==> src/rtl/matmul_sequencer_pkg.sv <==
`default_nettype none
// +--------------------------------------------------------------------------+
// | Module   : matmul_pkg                                                    |
// | Purpose  : Shared types and constants for the matrix-multiply sequencer. |
// |            Holds the FSM state encoding and the default index width.     |
// | Ports    : none (package)                                                |
// | Revision : 1.0 - initial release                                         |
// +--------------------------------------------------------------------------+
package matmul_pkg;

  // Default width of every dimension and index.
  localparam int DIM_W_DEFAULT = 4;

  typedef enum logic [1:0] {
    ST_IDLE  = 2'd0,
    ST_MAC   = 2'd1,
    ST_WRITE = 2'd2,
    ST_DONE  = 2'd3
  } state_e;

endpackage : matmul_pkg
`default_nettype wire

==> src/rtl/matmul_sequencer_if.sv <==
`default_nettype none
// +--------------------------------------------------------------------------+
// | Module   : matmul_sequencer_if                                           |
// | Purpose  : Control/address bundle between a host and matmul_sequencer.   |
// | Ports    : master drives start, abort, dim_m/n/p (and stall);            |
// |            slave drives busy, done, acc_en, acc_clr, c_wr and the        |
// |            a_row/a_col/b_row/b_col/c_row/c_col addresses.                |
// | Config   : MATMUL_SEQ_STALL_EN adds the stall signal.                    |
// | Revision : 1.0 - initial release                                         |
// +--------------------------------------------------------------------------+
interface matmul_sequencer_if
  import matmul_pkg::*;
#(
  parameter int DIM_W = DIM_W_DEFAULT
);

  logic             start;
  logic             abort;
  logic [DIM_W-1:0] dim_m;
  logic [DIM_W-1:0] dim_n;
  logic [DIM_W-1:0] dim_p;
`ifdef MATMUL_SEQ_STALL_EN
  logic             stall;
`endif
  logic             busy;
  logic             done;
  logic [DIM_W-1:0] a_row;
  logic [DIM_W-1:0] a_col;
  logic [DIM_W-1:0] b_row;
  logic [DIM_W-1:0] b_col;
  logic             acc_en;
  logic             acc_clr;
  logic             c_wr;
  logic [DIM_W-1:0] c_row;
  logic [DIM_W-1:0] c_col;

  modport master (
`ifdef MATMUL_SEQ_STALL_EN
    output stall,
`endif
    output start, abort, dim_m, dim_n, dim_p,
    input  busy, done, a_row, a_col, b_row, b_col,
    input  acc_en, acc_clr, c_wr, c_row, c_col
  );

  modport slave (
`ifdef MATMUL_SEQ_STALL_EN
    input  stall,
`endif
    input  start, abort, dim_m, dim_n, dim_p,
    output busy, done, a_row, a_col, b_row, b_col,
    output acc_en, acc_clr, c_wr, c_row, c_col
  );

endinterface : matmul_sequencer_if
`default_nettype wire

==> src/rtl/matmul_sequencer_loop_counter.sv <==
`default_nettype none
// +--------------------------------------------------------------------------+
// | Module   : loop_counter                                                  |
// | Purpose  : Index counter 0..limit_i that wraps to 0 after limit_i.       |
// | Ports    : clk, clr_n (async active-low reset), clr_i (sync clear,       |
// |            wins over en_i), en_i (advance), limit_i (last value),        |
// |            count_o (current index), tc_o (count_o == limit_i).           |
// | Revision : 1.0 - initial release                                         |
// +--------------------------------------------------------------------------+
module loop_counter
  import matmul_pkg::*;
#(
  parameter int DIM_W = DIM_W_DEFAULT
) (
  input  wire logic             clk,
  input  wire logic             clr_n,
  input  wire logic             clr_i,
  input  wire logic             en_i,
  input  wire logic [DIM_W-1:0] limit_i,
  output logic      [DIM_W-1:0] count_o,
  output logic                  tc_o
);

  logic [DIM_W-1:0] count_q;
  logic [DIM_W-1:0] count_d;

  assign tc_o    = (count_q == limit_i);
  assign count_o = count_q;

  always_comb begin
    count_d = count_q;
    if (clr_i) begin
      count_d = '0;
    end else if (en_i) begin
      count_d = tc_o ? '0 : count_q + DIM_W'(1);
    end
  end

  always_ff @(posedge clk or negedge clr_n) begin
    if (!clr_n) begin
      count_q <= '0;
    end else begin
      count_q <= count_d;
    end
  end

endmodule : loop_counter
`default_nettype wire

==> src/rtl/matmul_sequencer.sv <==
`default_nettype none
// +--------------------------------------------------------------------------+
// | Module   : matmul_sequencer                                              |
// | Purpose  : Walks C[i][j] = sum_k A[i][k]*B[k][j] for an m x n result     |
// |            with inner dimension p: p MAC cycles then one WRITE cycle per |
// |            element, then a one-cycle DONE pulse.                         |
// | Ports    : clk, clr_n (async active-low reset),                          |
// |            bus (matmul_sequencer_if.slave): start/abort/dims in,         |
// |            busy/done/strobes/addresses out.                              |
// | Config   : MATMUL_SEQ_STALL_EN - adds bus.stall; when high in MAC/WRITE  |
// |            the FSM and indices hold and strobes are suppressed.          |
// | Revision : 1.0 - initial release                                         |
// +--------------------------------------------------------------------------+
module matmul_sequencer
  import matmul_pkg::*;
#(
  parameter int DIM_W = DIM_W_DEFAULT
) (
  input wire logic         clk,
  input wire logic         clr_n,
  matmul_sequencer_if.slave bus
);

  localparam logic [DIM_W-1:0] C_ONE = DIM_W'(1);

  state_e           state_q;
  state_e           state_d;
  logic [DIM_W-1:0] dim_m_q;
  logic [DIM_W-1:0] dim_n_q;
  logic [DIM_W-1:0] dim_p_q;

  logic [DIM_W-1:0] i_cnt;
  logic [DIM_W-1:0] j_cnt;
  logic [DIM_W-1:0] k_cnt;
  logic             i_tc;
  logic             j_tc;
  logic             k_tc;

  logic stall;
  logic accept;
  logic any_zero;
  logic last_elem;
  logic adv_k;
  logic adv_j;
  logic adv_i;

`ifdef MATMUL_SEQ_STALL_EN
  assign stall = bus.stall;
`else
  assign stall = 1'b0;
`endif

  assign accept    = (state_q == ST_IDLE) && bus.start;
  assign any_zero  = (bus.dim_m == '0) || (bus.dim_n == '0) || (bus.dim_p == '0);
  assign last_elem = i_tc && j_tc;

  // k wraps to 0 on the MAC step that leaves for WRITE, so it is already
  // cleared while the WRITE cycle is on the bus.
  assign adv_k = (state_q == ST_MAC) && !stall && !bus.abort;
  // The final element does not advance i/j, so they hold (m-1, n-1) in DONE.
  assign adv_j = (state_q == ST_WRITE) && !stall && !bus.abort && !last_elem;
  assign adv_i = adv_j && j_tc;

  // Dimensions are only sampled at start accept; later changes are ignored.
  always_ff @(posedge clk or negedge clr_n) begin
    if (!clr_n) begin
      dim_m_q <= '0;
      dim_n_q <= '0;
      dim_p_q <= '0;
    end else if (accept) begin
      dim_m_q <= bus.dim_m;
      dim_n_q <= bus.dim_n;
      dim_p_q <= bus.dim_p;
    end
  end

  loop_counter #(.DIM_W(DIM_W)) u_cnt_i (
    .clk     (clk),
    .clr_n   (clr_n),
    .clr_i   (accept),
    .en_i    (adv_i),
    .limit_i (dim_m_q - C_ONE),
    .count_o (i_cnt),
    .tc_o    (i_tc)
  );

  loop_counter #(.DIM_W(DIM_W)) u_cnt_j (
    .clk     (clk),
    .clr_n   (clr_n),
    .clr_i   (accept),
    .en_i    (adv_j),
    .limit_i (dim_n_q - C_ONE),
    .count_o (j_cnt),
    .tc_o    (j_tc)
  );

  loop_counter #(.DIM_W(DIM_W)) u_cnt_k (
    .clk     (clk),
    .clr_n   (clr_n),
    .clr_i   (accept),
    .en_i    (adv_k),
    .limit_i (dim_p_q - C_ONE),
    .count_o (k_cnt),
    .tc_o    (k_tc)
  );

  // State register.
  always_ff @(posedge clk or negedge clr_n) begin
    if (!clr_n) begin
      state_q <= ST_IDLE;
    end else begin
      state_q <= state_d;
    end
  end

  // Next-state logic: abort beats stall, stall beats normal progress.
  always_comb begin
    state_d = state_q;
    unique case (state_q)
      ST_IDLE: begin
        if (bus.start) begin
          state_d = any_zero ? ST_DONE : ST_MAC;
        end
      end
      ST_MAC: begin
        if (bus.abort) begin
          state_d = ST_IDLE;
        end else if (!stall && k_tc) begin
          state_d = ST_WRITE;
        end
      end
      ST_WRITE: begin
        if (bus.abort) begin
          state_d = ST_IDLE;
        end else if (!stall) begin
          state_d = last_elem ? ST_DONE : ST_MAC;
        end
      end
      ST_DONE: begin
        state_d = ST_IDLE;
      end
      default: begin
        state_d = ST_IDLE;
      end
    endcase
  end

  // Outputs. Strobes are Moore-style except for stall suppression; an abort
  // in DONE cancels the pulse so an aborted run never reports completion.
  always_comb begin
    bus.busy    = (state_q != ST_IDLE);
    bus.acc_en  = (state_q == ST_MAC) && !stall;
    bus.acc_clr = (state_q == ST_MAC) && !stall && (k_cnt == '0);
    bus.c_wr    = (state_q == ST_WRITE) && !stall;
    bus.done    = (state_q == ST_DONE) && !bus.abort;
  end

  assign bus.a_row = i_cnt;
  assign bus.a_col = k_cnt;
  assign bus.b_row = k_cnt;
  assign bus.b_col = j_cnt;
  assign bus.c_row = i_cnt;
  assign bus.c_col = j_cnt;

endmodule : matmul_sequencer
`default_nettype wire

==> src/flat_wrapper.sv <==
// flat-port wrapper written by rule: the top's interface ports become plain ports
module matmul_sequencer_flat import matmul_pkg::*;
#(
  parameter int DIM_W = DIM_W_DEFAULT
)
  (clk, clr_n, bus_start, bus_abort, bus_dim_m, bus_dim_n, bus_dim_p, bus_busy, bus_done, bus_a_row, bus_a_col, bus_b_row, bus_b_col, bus_acc_en, bus_acc_clr, bus_c_wr, bus_c_row, bus_c_col);
  matmul_sequencer_if #(.DIM_W(DIM_W)) bus_i ();
  input wire logic clk;
  input wire logic clr_n;
  input wire logic [$bits(bus_i.start)-1:0] bus_start;
  input wire logic [$bits(bus_i.abort)-1:0] bus_abort;
  input wire logic [$bits(bus_i.dim_m)-1:0] bus_dim_m;
  input wire logic [$bits(bus_i.dim_n)-1:0] bus_dim_n;
  input wire logic [$bits(bus_i.dim_p)-1:0] bus_dim_p;
  output wire logic [$bits(bus_i.busy)-1:0] bus_busy;
  output wire logic [$bits(bus_i.done)-1:0] bus_done;
  output wire logic [$bits(bus_i.a_row)-1:0] bus_a_row;
  output wire logic [$bits(bus_i.a_col)-1:0] bus_a_col;
  output wire logic [$bits(bus_i.b_row)-1:0] bus_b_row;
  output wire logic [$bits(bus_i.b_col)-1:0] bus_b_col;
  output wire logic [$bits(bus_i.acc_en)-1:0] bus_acc_en;
  output wire logic [$bits(bus_i.acc_clr)-1:0] bus_acc_clr;
  output wire logic [$bits(bus_i.c_wr)-1:0] bus_c_wr;
  output wire logic [$bits(bus_i.c_row)-1:0] bus_c_row;
  output wire logic [$bits(bus_i.c_col)-1:0] bus_c_col;
  assign bus_i.start = bus_start;
  assign bus_i.abort = bus_abort;
  assign bus_i.dim_m = bus_dim_m;
  assign bus_i.dim_n = bus_dim_n;
  assign bus_i.dim_p = bus_dim_p;
  assign bus_busy = bus_i.busy;
  assign bus_done = bus_i.done;
  assign bus_a_row = bus_i.a_row;
  assign bus_a_col = bus_i.a_col;
  assign bus_b_row = bus_i.b_row;
  assign bus_b_col = bus_i.b_col;
  assign bus_acc_en = bus_i.acc_en;
  assign bus_acc_clr = bus_i.acc_clr;
  assign bus_c_wr = bus_i.c_wr;
  assign bus_c_row = bus_i.c_row;
  assign bus_c_col = bus_i.c_col;
  matmul_sequencer #(.DIM_W(DIM_W)) u_core (.clk(clk), .clr_n(clr_n), .bus(bus_i));
endmodule
==> config.mk <==
export PLATFORM = asap7
export DESIGN_NAME = matmul_sequencer_flat
export DESIGN_NICKNAME = d
export VERILOG_FILES = /design/src/rtl/matmul_sequencer_pkg.sv /design/src/rtl/matmul_sequencer_if.sv /design/src/rtl/matmul_sequencer_loop_counter.sv /design/src/rtl/matmul_sequencer.sv /design/src/flat_wrapper.sv
export SDC_FILE = /design/constraint.sdc
export NUM_CORES = 1
export LEC_CHECK = 0
export BUFFER_PORTS_ARGS = -buffer_cell BUFx3_ASAP7_75t_R
export CAP_MARGIN = 5
export CORE_MARGIN = 1
export CORE_UTILIZATION = 35
export CORNER = TC
export CTS_BUF_LIST = BUFx2_ASAP7_75t_R BUFx4_ASAP7_75t_R BUFx8_ASAP7_75t_R
export DETAILED_ROUTE_END_ITERATION = 8
export SYNTH_ARGS = -nofsm -noshare
export SYNTH_HDL_FRONTEND = slang
export SYNTH_HIERARCHICAL = 1
export SYNTH_MINIMUM_KEEP_SIZE = 0
export SYNTH_SLANG_ARGS = --single-unit
export TNS_END_PERCENT = 10
==> constraint.sdc <==
# times in ps, capacitances in fF
create_clock -name clk -period 390 [get_ports clk]
set_clock_uncertainty 20 [all_clocks]
set_input_delay 19.5 -clock clk [delete_from_list [all_inputs] [get_ports clk]]
set_output_delay 19.5 -clock clk [all_outputs]
set_load 2 [all_outputs]
==> flow_summary_export.csv, run 1 <==
group,metric,value,unit
outcome,status,"completed",
placed_design,gp_congestion,0.544,
routing,wl_m4,37,um
placed_design,dp_slack,10.5,ps
final_layout,syn_to_final_growth,33.9,%
sta,tightestPinTransition,116,ps
routing,routed_wirelength,473,um
routing,ant_nets,0,
power,ir_drop,2950,uV
floorplanning,initial_core_util,0.356,
clocking,cts_tree,"done",
routing,drcViolationCount,0,
final_layout,drive_above_1_share,0.451,
grt,grt_start_max_net_pins,27,
sta,final-setup-viol-count,0,
floorplanning,io_pins,45,
critical_path,end_kind,"register",
clocking,clk_path_buf_depth,2,
sta,finalHoldViolCount,0,
critical_path,crit_fanout,5,
floorplanning,die_h,10.7,um
routing,highest_layer,"M5",
sta,maxSlewHeadroom,0.639,
sta,setup_tns,0,ps
critical_path,worstSetupPathType,"reg -> reg",
final_layout,nets,326,
critical_path,worstPathCellList,"AND3x1, XNOR2x2, XNOR2x1, OR4x1, INVx1, INVx1, OA21x2, INVx1, OR5x1, AND4x2",
run,maxCapViolations,0,
placed_design,io_buffers,44,
grt,grt-ovfl-total,0,
min_path,hold_class,"in -> async",
routing,viasPerCell,5.43,
synthesis,ys_seq_area_frac,0.369,
power,power.density,13800,nW/um^2
final_layout,antenna_cells,0,
critical_path,cp_slowest_cell,"DFFASRHQNx1",
floorplanning,core-area,75.1,sq um
synthesis,synth_cell_types,23,
critical_path,cp.required,404,ps
power,p_leak,28.3,nW
clocking,cts_buffers,3,
clocking,clock-root-buffer,"BUFx2",
critical_path,start_kind,"register",
final_layout,n_fill_cell,441,
critical_path,r2r_setup_slack,7,ps
synthesis,synth_cells,205,
sta,rsz0062_at_grt,"true",
clocking,cts.clk_slew.worst_paths,44,ps
critical_path,reg2reg_depth,10,
floorplanning,die_area,115,sq um
synthesis,syn-cell-area,26.7,sq um
routing,dr.pass1.iters,2,
placed_design,hpwlAfterDp,363,um
sta,fmax,2610,MHz
clocking,clk_latency,51,ps
sta,finalCriticalPeriod,383,ps
grt,grt_usage,0.0534,
critical_path,max_stage_delay,77,ps
synthesis,synth-main-ff-cell,"DFFASRHQNx1",
critical_path,crit_top_cell,"INVx1",
final_layout,ff_latch_area,9.86,sq um
sta,setup_ws,7.20,ps
clocking,htree_levels,1,
grt,grt_pass1_vias,1950,
clocking,cts.sinks,26,
power,power.total,0.494,mW
synthesis,ys.warnings.count,36,
synthesis,synthArstFlopShare,1.00,
routing,vias,2019,
routing,drtIter0Drc,33,
sta,fin_crit_sh,0.982,
grt,grt_pass1_wl,812,um
synthesis,syn_avg_cell_area,0.130,sq um
routing,wl_m2,186,um
sta,drv_slew,0,
floorplanning,chipWidth,10.7,um
routing,wire_per_inst,1.27,um
floorplanning,fp-row-count,32,
critical_path,arrival,397,ps
final_layout,multi_input_area,13.6,sq um
routing,wl_m3,224,um
synthesis,postSynthRegisterBits,26,
## placed cells by master, fill, tap and decap left out, drive strengths merged
cell type / netlist / routed
BUF: 17 / 98
INV: 33 / 33
DFFASRHQN: 26 / 26
TIEHI: 4 / 26
XNOR2: 21 / 21
AO21: 20 / 20
NOR2: 17 / 17
AND3: 11 / 11
OR3: 10 / 10
OR2: 10 / 10
AND4: 9 / 9
OAI21: 8 / 8
OR4: 6 / 6
AND2: 4 / 4
OR5: 4 / 4
NAND2: 2 / 2
OA21: 1 / 1
AO32: 1 / 1
AO22: 1 / 1
## worst max-delay path: cells and delay by family, from the launching register on
kind | cells | cell delay (ps)
compound gates | 1 | 32
buf+inv | 3 | 42
xor+xnor | 2 | 59
flops | 1 | 77
simple gates | 4 | 135
## layout make-up
class,instances,area share
well taps,64,0.0521
multi-input cells,125,0.380
inverters,33,0.0403
clock buffers,3,0.00611
flip-flops and latches,26,0.275
repair buffers,95,0.215
tie cells,26,0.0318
## registers in the layout, summed over array words and instances, names as in the netlist
signal and cells:
u_core/state_q 2, u_core/u_cnt_i/count_o 4, u_core/u_cnt_k/count_o 4, u_core/dim_p_q 4, u_core/dim_m_q 4, u_core/dim_n_q 4, u_core/u_cnt_j/count_o 4
## synthesized netlist by cell type (4+ instances only)
library cell	count	share of area
TIEHIx1	4	0.0065
OR4x1	6	0.023
AND3x1	11	0.036
XNOR2x1	12	0.079
BUFx6f	4	0.022
OAI21x1	8	0.035
AO21x1	14	0.046
AND4x2	9	0.039
DFFASRHQNx1	26	0.37
BUFx2	12	0.033
OR2x2	10	0.033
XNOR2x2	9	0.054
OR3x1	10	0.033
NOR2x1	17	0.056
AO21x2	6	0.023
OR5x1	4	0.017
INVx1	33	0.054
AND2x2	4	0.013
## per-stage QoR
stage,util,hold WS [ps],cell area (sq um),cells
finish,0.477,3.52,35.8,372
global route,0.477,5.64,35.8,372
CTS,0.475,0.780,35.7,371
detailed placement,0.431,12.1,32.4,326
global placement,0.431,12.3,32.4,326
floorplan,-,-21.7,27.7,227
## metal layers
| metal | track usage | vias up |
|---|---|---|
| M2 | 0.121 | 1075 |
| M7 | 0 | - |
| M6 | 0 | 0 |
| M3 | 0.105 | 91 |
| M1 | - | 826 |
| M4 | 0.0172 | 27 |
| M5 | 0.0194 | 0 |
## power breakdown
group	switching [mW]	internal, mW	total, mW	leakage (nW)
registers	0.0351	0.102	0.137	4.11
logic	0.140	0.185	0.325	23.9
clock network	0.0233	0.00810	0.0314	0.205
## logic make-up (layout without fill, tap and decap cells)
| kind of cell | Yosys count | in the layout | synth area share |
|---|---|---|---|
| buf+inv | 50 | 131 | 0.118 |
| compound gates | 31 | 31 | 0.117 |
| flops | 26 | 26 | 0.369 |
| other cells | 4 | 26 | 0.00655 |
| xor+xnor | 21 | 21 | 0.133 |
| simple gates | 73 | 73 | 0.256 |
## timing repair
action | in CTS | in global routing
endpoints found under the setup margin | 0 | 1
setup buffers | 0 | 0
gates resized for setup | 0 | 1
endpoints found under the hold margin | 40 | 1
hold buffers | 42 | 1
## final timing paths
kind / endpoint / startpoint
max reg2reg: u_core/u_cnt_j/count_o[1]$_DFFE_PN0P_ / u_core/dim_n_q[0]$_DFFE_PN0P_
max: u_core/u_cnt_j/count_o[1]$_DFFE_PN0P_ / u_core/dim_n_q[0]$_DFFE_PN0P_
max in group asynchronous: u_core/dim_n_q[1]$_DFFE_PN0P_ / clr_n
min: u_core/u_cnt_j/count_o[3]$_DFFE_PN0P_ / clr_n
min in group clk: u_core/state_q[1]$_DFFE_PN0P_ / bus_abort
min reg2reg: u_core/u_cnt_i/count_o[3]$_DFFE_PN0P_ / u_core/u_cnt_i/count_o[3]$_DFFE_PN0P_
(Power assumes the default switching activity.)
==> run 2: changes to the inputs <==
==> constraint.sdc (replaced) <==
# times in ps, capacitances in fF
create_clock -name clk -period 490 [get_ports clk]
set_clock_uncertainty 20 [all_clocks]
set_input_delay 24.5 -clock clk [delete_from_list [all_inputs] [get_ports clk]]
set_output_delay 24.5 -clock clk [all_outputs]
set_load 2 [all_outputs]
==> run 2 against run 1 <==
  * Hold slack got worse by 3.3 ps
  * Core utilization decreased by 1.4 points
  * Register-to-register slack improved by 83 ps
  * Final cell count decreased by 3.2%
  * Maximum frequency fell by 4.3%
  * Total power decreased by 25%
  * Largest cell class unchanged
==> flow_summary_export.csv, run 2 (synthesized netlist as in run 1, its figures left out) <==
group,metric,value,unit
routing,wire_per_inst,1.38,um
critical_path,end_kind,"register",
floorplanning,fp-row-count,32,
clocking,cts.sinks,26,
clocking,cts_tree,"done",
routing,routed_wirelength,495,um
final_layout,drive_above_1_share,0.426,
placed_design,placed_cells,319,
power,power.density,10700,nW/um^2
floorplanning,io_pins,45,
final_layout,syn_to_final_growth,30.1,%
floorplanning,core-area,75.1,sq um
placed_design,gp_congestion,0.549,
grt,grt_pass1_vias,1863,
floorplanning,die_h,10.7,um
routing,ant_nets,0,
sta,setup_tns,0,ps
final_layout,multi_input_area,13.5,sq um
clocking,clk_latency,51,ps
critical_path,cp.required,509,ps
placed_design,io_buffers,44,
sta,finalHoldViolCount,0,
grt,grt_start_max_net_pins,28,
floorplanning,chipWidth,10.7,um
critical_path,arrival,419,ps
grt,grt-ovfl-total,0,
critical_path,worstPathCellList,"AND3x1, XNOR2x2, XNOR2x1, OR4x1, INVx1, INVx1, AND3x1, NOR2x1, OR2x2, AND4x2",
sta,final-setup-viol-count,0,
final_layout,layout_common_cells,"45 x BUFx3, 41 x BUFx2, 33 x INVx1",
sta,finalCriticalPeriod,400,ps
grt,grt_usage,0.0544,
routing,viasPerCell,5.53,
clocking,cts_buffers,3,
clocking,htree_levels,1,
grt,grt_pass1_wl,817,um
sta,maxSlewHeadroom,0.633,
final_layout,n_fill_cell,414,
sta,drv_slew,0,
sta,fmax,2500,MHz
critical_path,worstSetupPathType,"reg -> reg",
critical_path,start_kind,"register",
power,ir_drop,2200,uV
routing,drtIter0Drc,13,
final_layout,nets,314,
placed_design,postPlaceCellArea,31.8,sq um
critical_path,crit_fanout,5,
final_layout,ff_latch_area,9.86,sq um
floorplanning,initial_core_util,0.356,
sta,setup_ws,90.1,ps
final_layout,final_cells,360,
power,p_leak,27.0,nW
routing,vias,1990,
routing,drcViolationCount,0,
clocking,cts.clk_slew.worst_paths,43,ps
final_layout,antenna_cells,0,
run,maxCapViolations,0,
routing,dr.pass1.iters,2,
clocking,cts_setup_buffers,0,
min_path,hold_class,"in -> reg",
floorplanning,die_area,115,sq um
final_layout,design_area,34.8,sq um
outcome,status,"completed",
sta,fin_crit_sh,0.816,
final_layout,final_util,0.463,
critical_path,cp_slowest_cell,"DFFASRHQNx1",
clocking,clk_path_buf_depth,2,
sta,rsz0062_at_grt,"false",
final_layout,final_common_cell,"BUFx3",
placed_design,dp_slack,93.8,ps
sta,finalHoldWorstSlack,0.245,ps
clocking,clock-root-buffer,"BUFx2",
power,power.total,0.373,mW
placed_design,hpwlAfterDp,368,um
sta,tightestPinTransition,118,ps
critical_path,max_stage_delay,87,ps
-- run 2: cell count changes in the layout (fill, tap and decap cells not counted) --
cell / before / now
BUFx2: 46 / 41
BUFx3: 52 / 45
NOR2x1: 16 / 17
NOR2x2: 1 / 0
-- run 2: layer usage --
layer / GRT usage / up-vias / wire length (um)
M1: - / 802 / -
M2: 0.122 / 1077 / 195
M3: 0.105 / 85 / 240
M4: 0.0172 / 26 / 34
M5: 0.0227 / 0 / 25
M6: 0 / 0 / 0
M7: 0 / - / 0
-- run 2: what timing repair did --
| action | CTS | global route |
|---|---|---|
| gates resized for setup | 0 | 0 |
| hold buffers | 34 | 4 |
| hold endpoints to repair | 40 | 4 |
-- run 2: final cells by class --
type	instances	area share
clock buffer	3	0.00629
inverter	33	0.0415
multi-input combinational	125	0.389
sequential	26	0.284
tap	64	0.0537
tie	26	0.0327
timing repair buffer	83	0.193
-- run 2: power breakdown --
group,total [mW],internal [mW],switching (mW)
Clock,0.0250,0.00645,0.0186
Combinational,0.233,0.131,0.102
Sequential,0.114,0.0814,0.0329
Total,0.373,0.219,0.154
-- run 2: worst max-delay path: cells and delay by family (launching register included) --
kind,cells,cell delay (ps)
flops,1,87
simple gates,6,195
xor+xnor,2,59
buf+inv,2,26
-- run 2: final timing paths --
| kind | startpoint | end | slack, ps | cells past startpoint |
|---|---|---|---|---|
| min in group asynchronous | clr_n | u_core/u_cnt_j/count_o[2]$_DFFE_PN0P_ | 10 | 4 |
| hold / removal | bus_dim_m[0] | u_core/dim_m_q[0]$_DFFE_PN0P_ | 0.2 | 4 |
| setup reg to reg | u_core/dim_m_q[0]$_DFFE_PN0P_ | u_core/u_cnt_i/count_o[2]$_DFFE_PN0P_ | 90 | 10 |
| max in group asynchronous | clr_n | u_core/u_cnt_k/count_o[2]$_DFFE_PN0P_ | 410 | 4 |
| hold reg to reg | u_core/dim_p_q[3]$_DFFE_PN0P_ | u_core/dim_p_q[3]$_DFFE_PN0P_ | 62 | 2 |
| setup / recovery | u_core/dim_m_q[0]$_DFFE_PN0P_ | u_core/u_cnt_i/count_o[2]$_DFFE_PN0P_ | 90 | 10 |
==> run 3: changes to the inputs <==
==> constraint.sdc (replaced) <==
# times in ps, capacitances in fF
create_clock -name clk -period 410 [get_ports clk]
set_clock_uncertainty 20 [all_clocks]
set_input_delay 20.5 -clock clk [delete_from_list [all_inputs] [get_ports clk]]
set_output_delay 20.5 -clock clk [all_outputs]
set_load 2 [all_outputs]
==> run 3 against run 2 <==
  * Highest routed layer unchanged
  * Clock power rose by 17%
  * Largest cell class unchanged
  * Setup slack lost 66 ps
  * Combinational power rose by 27%
==> flow_summary_export.csv, run 3 (synthesized netlist as in run 1, its figures left out) <==
group,metric,value,unit
outcome,status,"completed",
clocking,cts_buffers,3,
routing,vias,1973,
sta,setup_tns,0,ps
clocking,clk_latency,50,ps
critical_path,arrival,405,ps
routing,drtIter0Drc,56,
sta,final-setup-viol-count,0,
sta,drv_slew,0,
routing,wl_m4,35,um
routing,viasPerCell,5.39,
power,ir_drop,2870,uV
clocking,cts_setup_buffers,0,
final_layout,final_common_cell,"BUFx3",
sta,maxSlewHeadroom,0.631,
clocking,ctsHoldBuffers,42,
critical_path,crit_buf_inv,2,
critical_path,start_kind,"register",
sta,tightestPinTransition,118,ps
sta,setup_ws,23.7,ps
final_layout,final_util,0.469,
floorplanning,initial_core_util,0.356,
placed_design,hpwlAfterDp,364,um
min_path,hold_class,"in -> reg",
critical_path,max_stage_delay,78,ps
final_layout,antenna_cells,0,
grt,grt_pass1_wl,811,um
power,power.total,0.460,mW
grt,grt_usage,0.0533,
floorplanning,die_area,115,sq um
final_layout,n_fill_cell,400,
clocking,clock-root-buffer,"BUFx2",
placed_design,postPlaceCellArea,31.9,sq um
clocking,cts.clk_slew.worst_paths,43,ps
final_layout,final_cells,366,
grt,grt_pass1_vias,1933,
final_layout,syn_to_final_growth,31.8,%
critical_path,cp.required,428,ps
final_layout,drive_above_1_share,0.437,
final_layout,nets,320,
critical_path,cp_slowest_cell,"DFFASRHQNx1",
final_layout,layout_common_cells,"47 x BUFx3, 45 x BUFx2, 33 x INVx1",
floorplanning,chipWidth,10.7,um
clocking,cts_resized,0,
grt,grt-ovfl-total,0,
placed_design,placed_cells,321,
grt,grt_start_max_net_pins,27,
clocking,cts_tree,"done",
placed_design,dp_slack,26.3,ps
power,power.density,13100,nW/um^2
floorplanning,core-area,75.1,sq um
clocking,cts.sinks,26,
placed_design,io_buffers,44,
critical_path,crit_family,"simple AND/OR/NAND/NOR gates",
floorplanning,fp-row-count,32,
routing,dr.pass1.iters,4,
critical_path,end_kind,"register",
sta,finalCriticalPeriod,386,ps
critical_path,worstPathCellList,"AND3x1, XNOR2x2, XNOR2x1, OR4x1, INVx1, INVx1, AND3x1, NOR2x1, OR2x2, AND4x2",
routing,wl_m3,222,um
routing,ant_nets,0,
critical_path,worstSetupPathType,"reg -> reg",
sta,fin_crit_sh,0.942,
final_layout,design_area,35.2,sq um
sta,rsz0062_at_grt,"false",
floorplanning,io_pins,45,
floorplanning,die_h,10.7,um
power,p_leak,27.5,nW
run,maxCapViolations,0,
routing,wire_per_inst,1.29,um
clocking,clk_path_buf_depth,2,
critical_path,crit_fanout,5,
sta,finalHoldViolCount,0,
placed_design,gp_congestion,0.542,
sta,fmax,2590,MHz
routing,drcViolationCount,0,
sta,finalHoldWorstSlack,3.70,ps
routing,wl_m2,188,um
routing,routed_wirelength,472,um
clocking,htree_levels,1,
==> run 3: cell types whose count changed in the layout (fill, tap and decap cells not counted), sizes merged <==
| cell | change |
|---|---|
| BUF | +6 |
==> run 3: power by group <==
| part | leakage [nW] | internal (mW) | switching [mW] |
|---|---|---|---|
| registers | 4.11 | 0.0973 | 0.0363 |
| logic | 23.2 | 0.169 | 0.128 |
| clock network | 0.205 | 0.00771 | 0.0216 |
==> run 3: per-layer routing <==
layer	track usage	share of wire	vias up
M7	0	0	-
M6	0	0	0
M5	0.0216	0.055	0
M4	0.0176	0.074	28
M3	0.106	0.47	78
M2	0.116	0.40	1053
M1	-	-	814
==> run 3: layout make-up <==
cell class                      instances  area [sq um]  area share
Timing Repair Buffer                   89          7.17       0.204
Multi-Input combinational cell        125          13.5       0.384
Clock buffer                            3         0.219     0.00621
Tie cell                               26          1.14      0.0323
Sequential cell                        26          9.86       0.280
Tap cell                               64          1.87      0.0530
Inverter                               33          1.44      0.0410
==> run 3: worst register-to-register path, stage delays in order (launching register included) <==
cell and delay, ps:
DFFASRHQNx1 78, AND3x1 32, XNOR2x2 38, XNOR2x1 22
OR4x1 41, INVx1 13, INVx1 11, AND3x1 28
NOR2x1 28, OR2x2 29, AND4x2 34
==> run 3: final timing paths <==
path	end	slack, ps	from	depth (start not counted)
max	u_core/u_cnt_i/count_o[2]$_DFFE_PN0P_	24	u_core/dim_m_q[1]$_DFFE_PN0P_	10
min	u_core/state_q[1]$_DFFE_PN0P_	4	bus_start	5
max reg2reg	u_core/u_cnt_i/count_o[2]$_DFFE_PN0P_	24	u_core/dim_m_q[1]$_DFFE_PN0P_	10
min reg2reg	u_core/u_cnt_k/count_o[2]$_DFFE_PN0P_	63	u_core/u_cnt_k/count_o[2]$_DFFE_PN0P_	2
max in group asynchronous	u_core/dim_p_q[0]$_DFFE_PN0P_	333	clr_n	4
min in group asynchronous	u_core/u_cnt_j/count_o[2]$_DFFE_PN0P_	5	clr_n	4
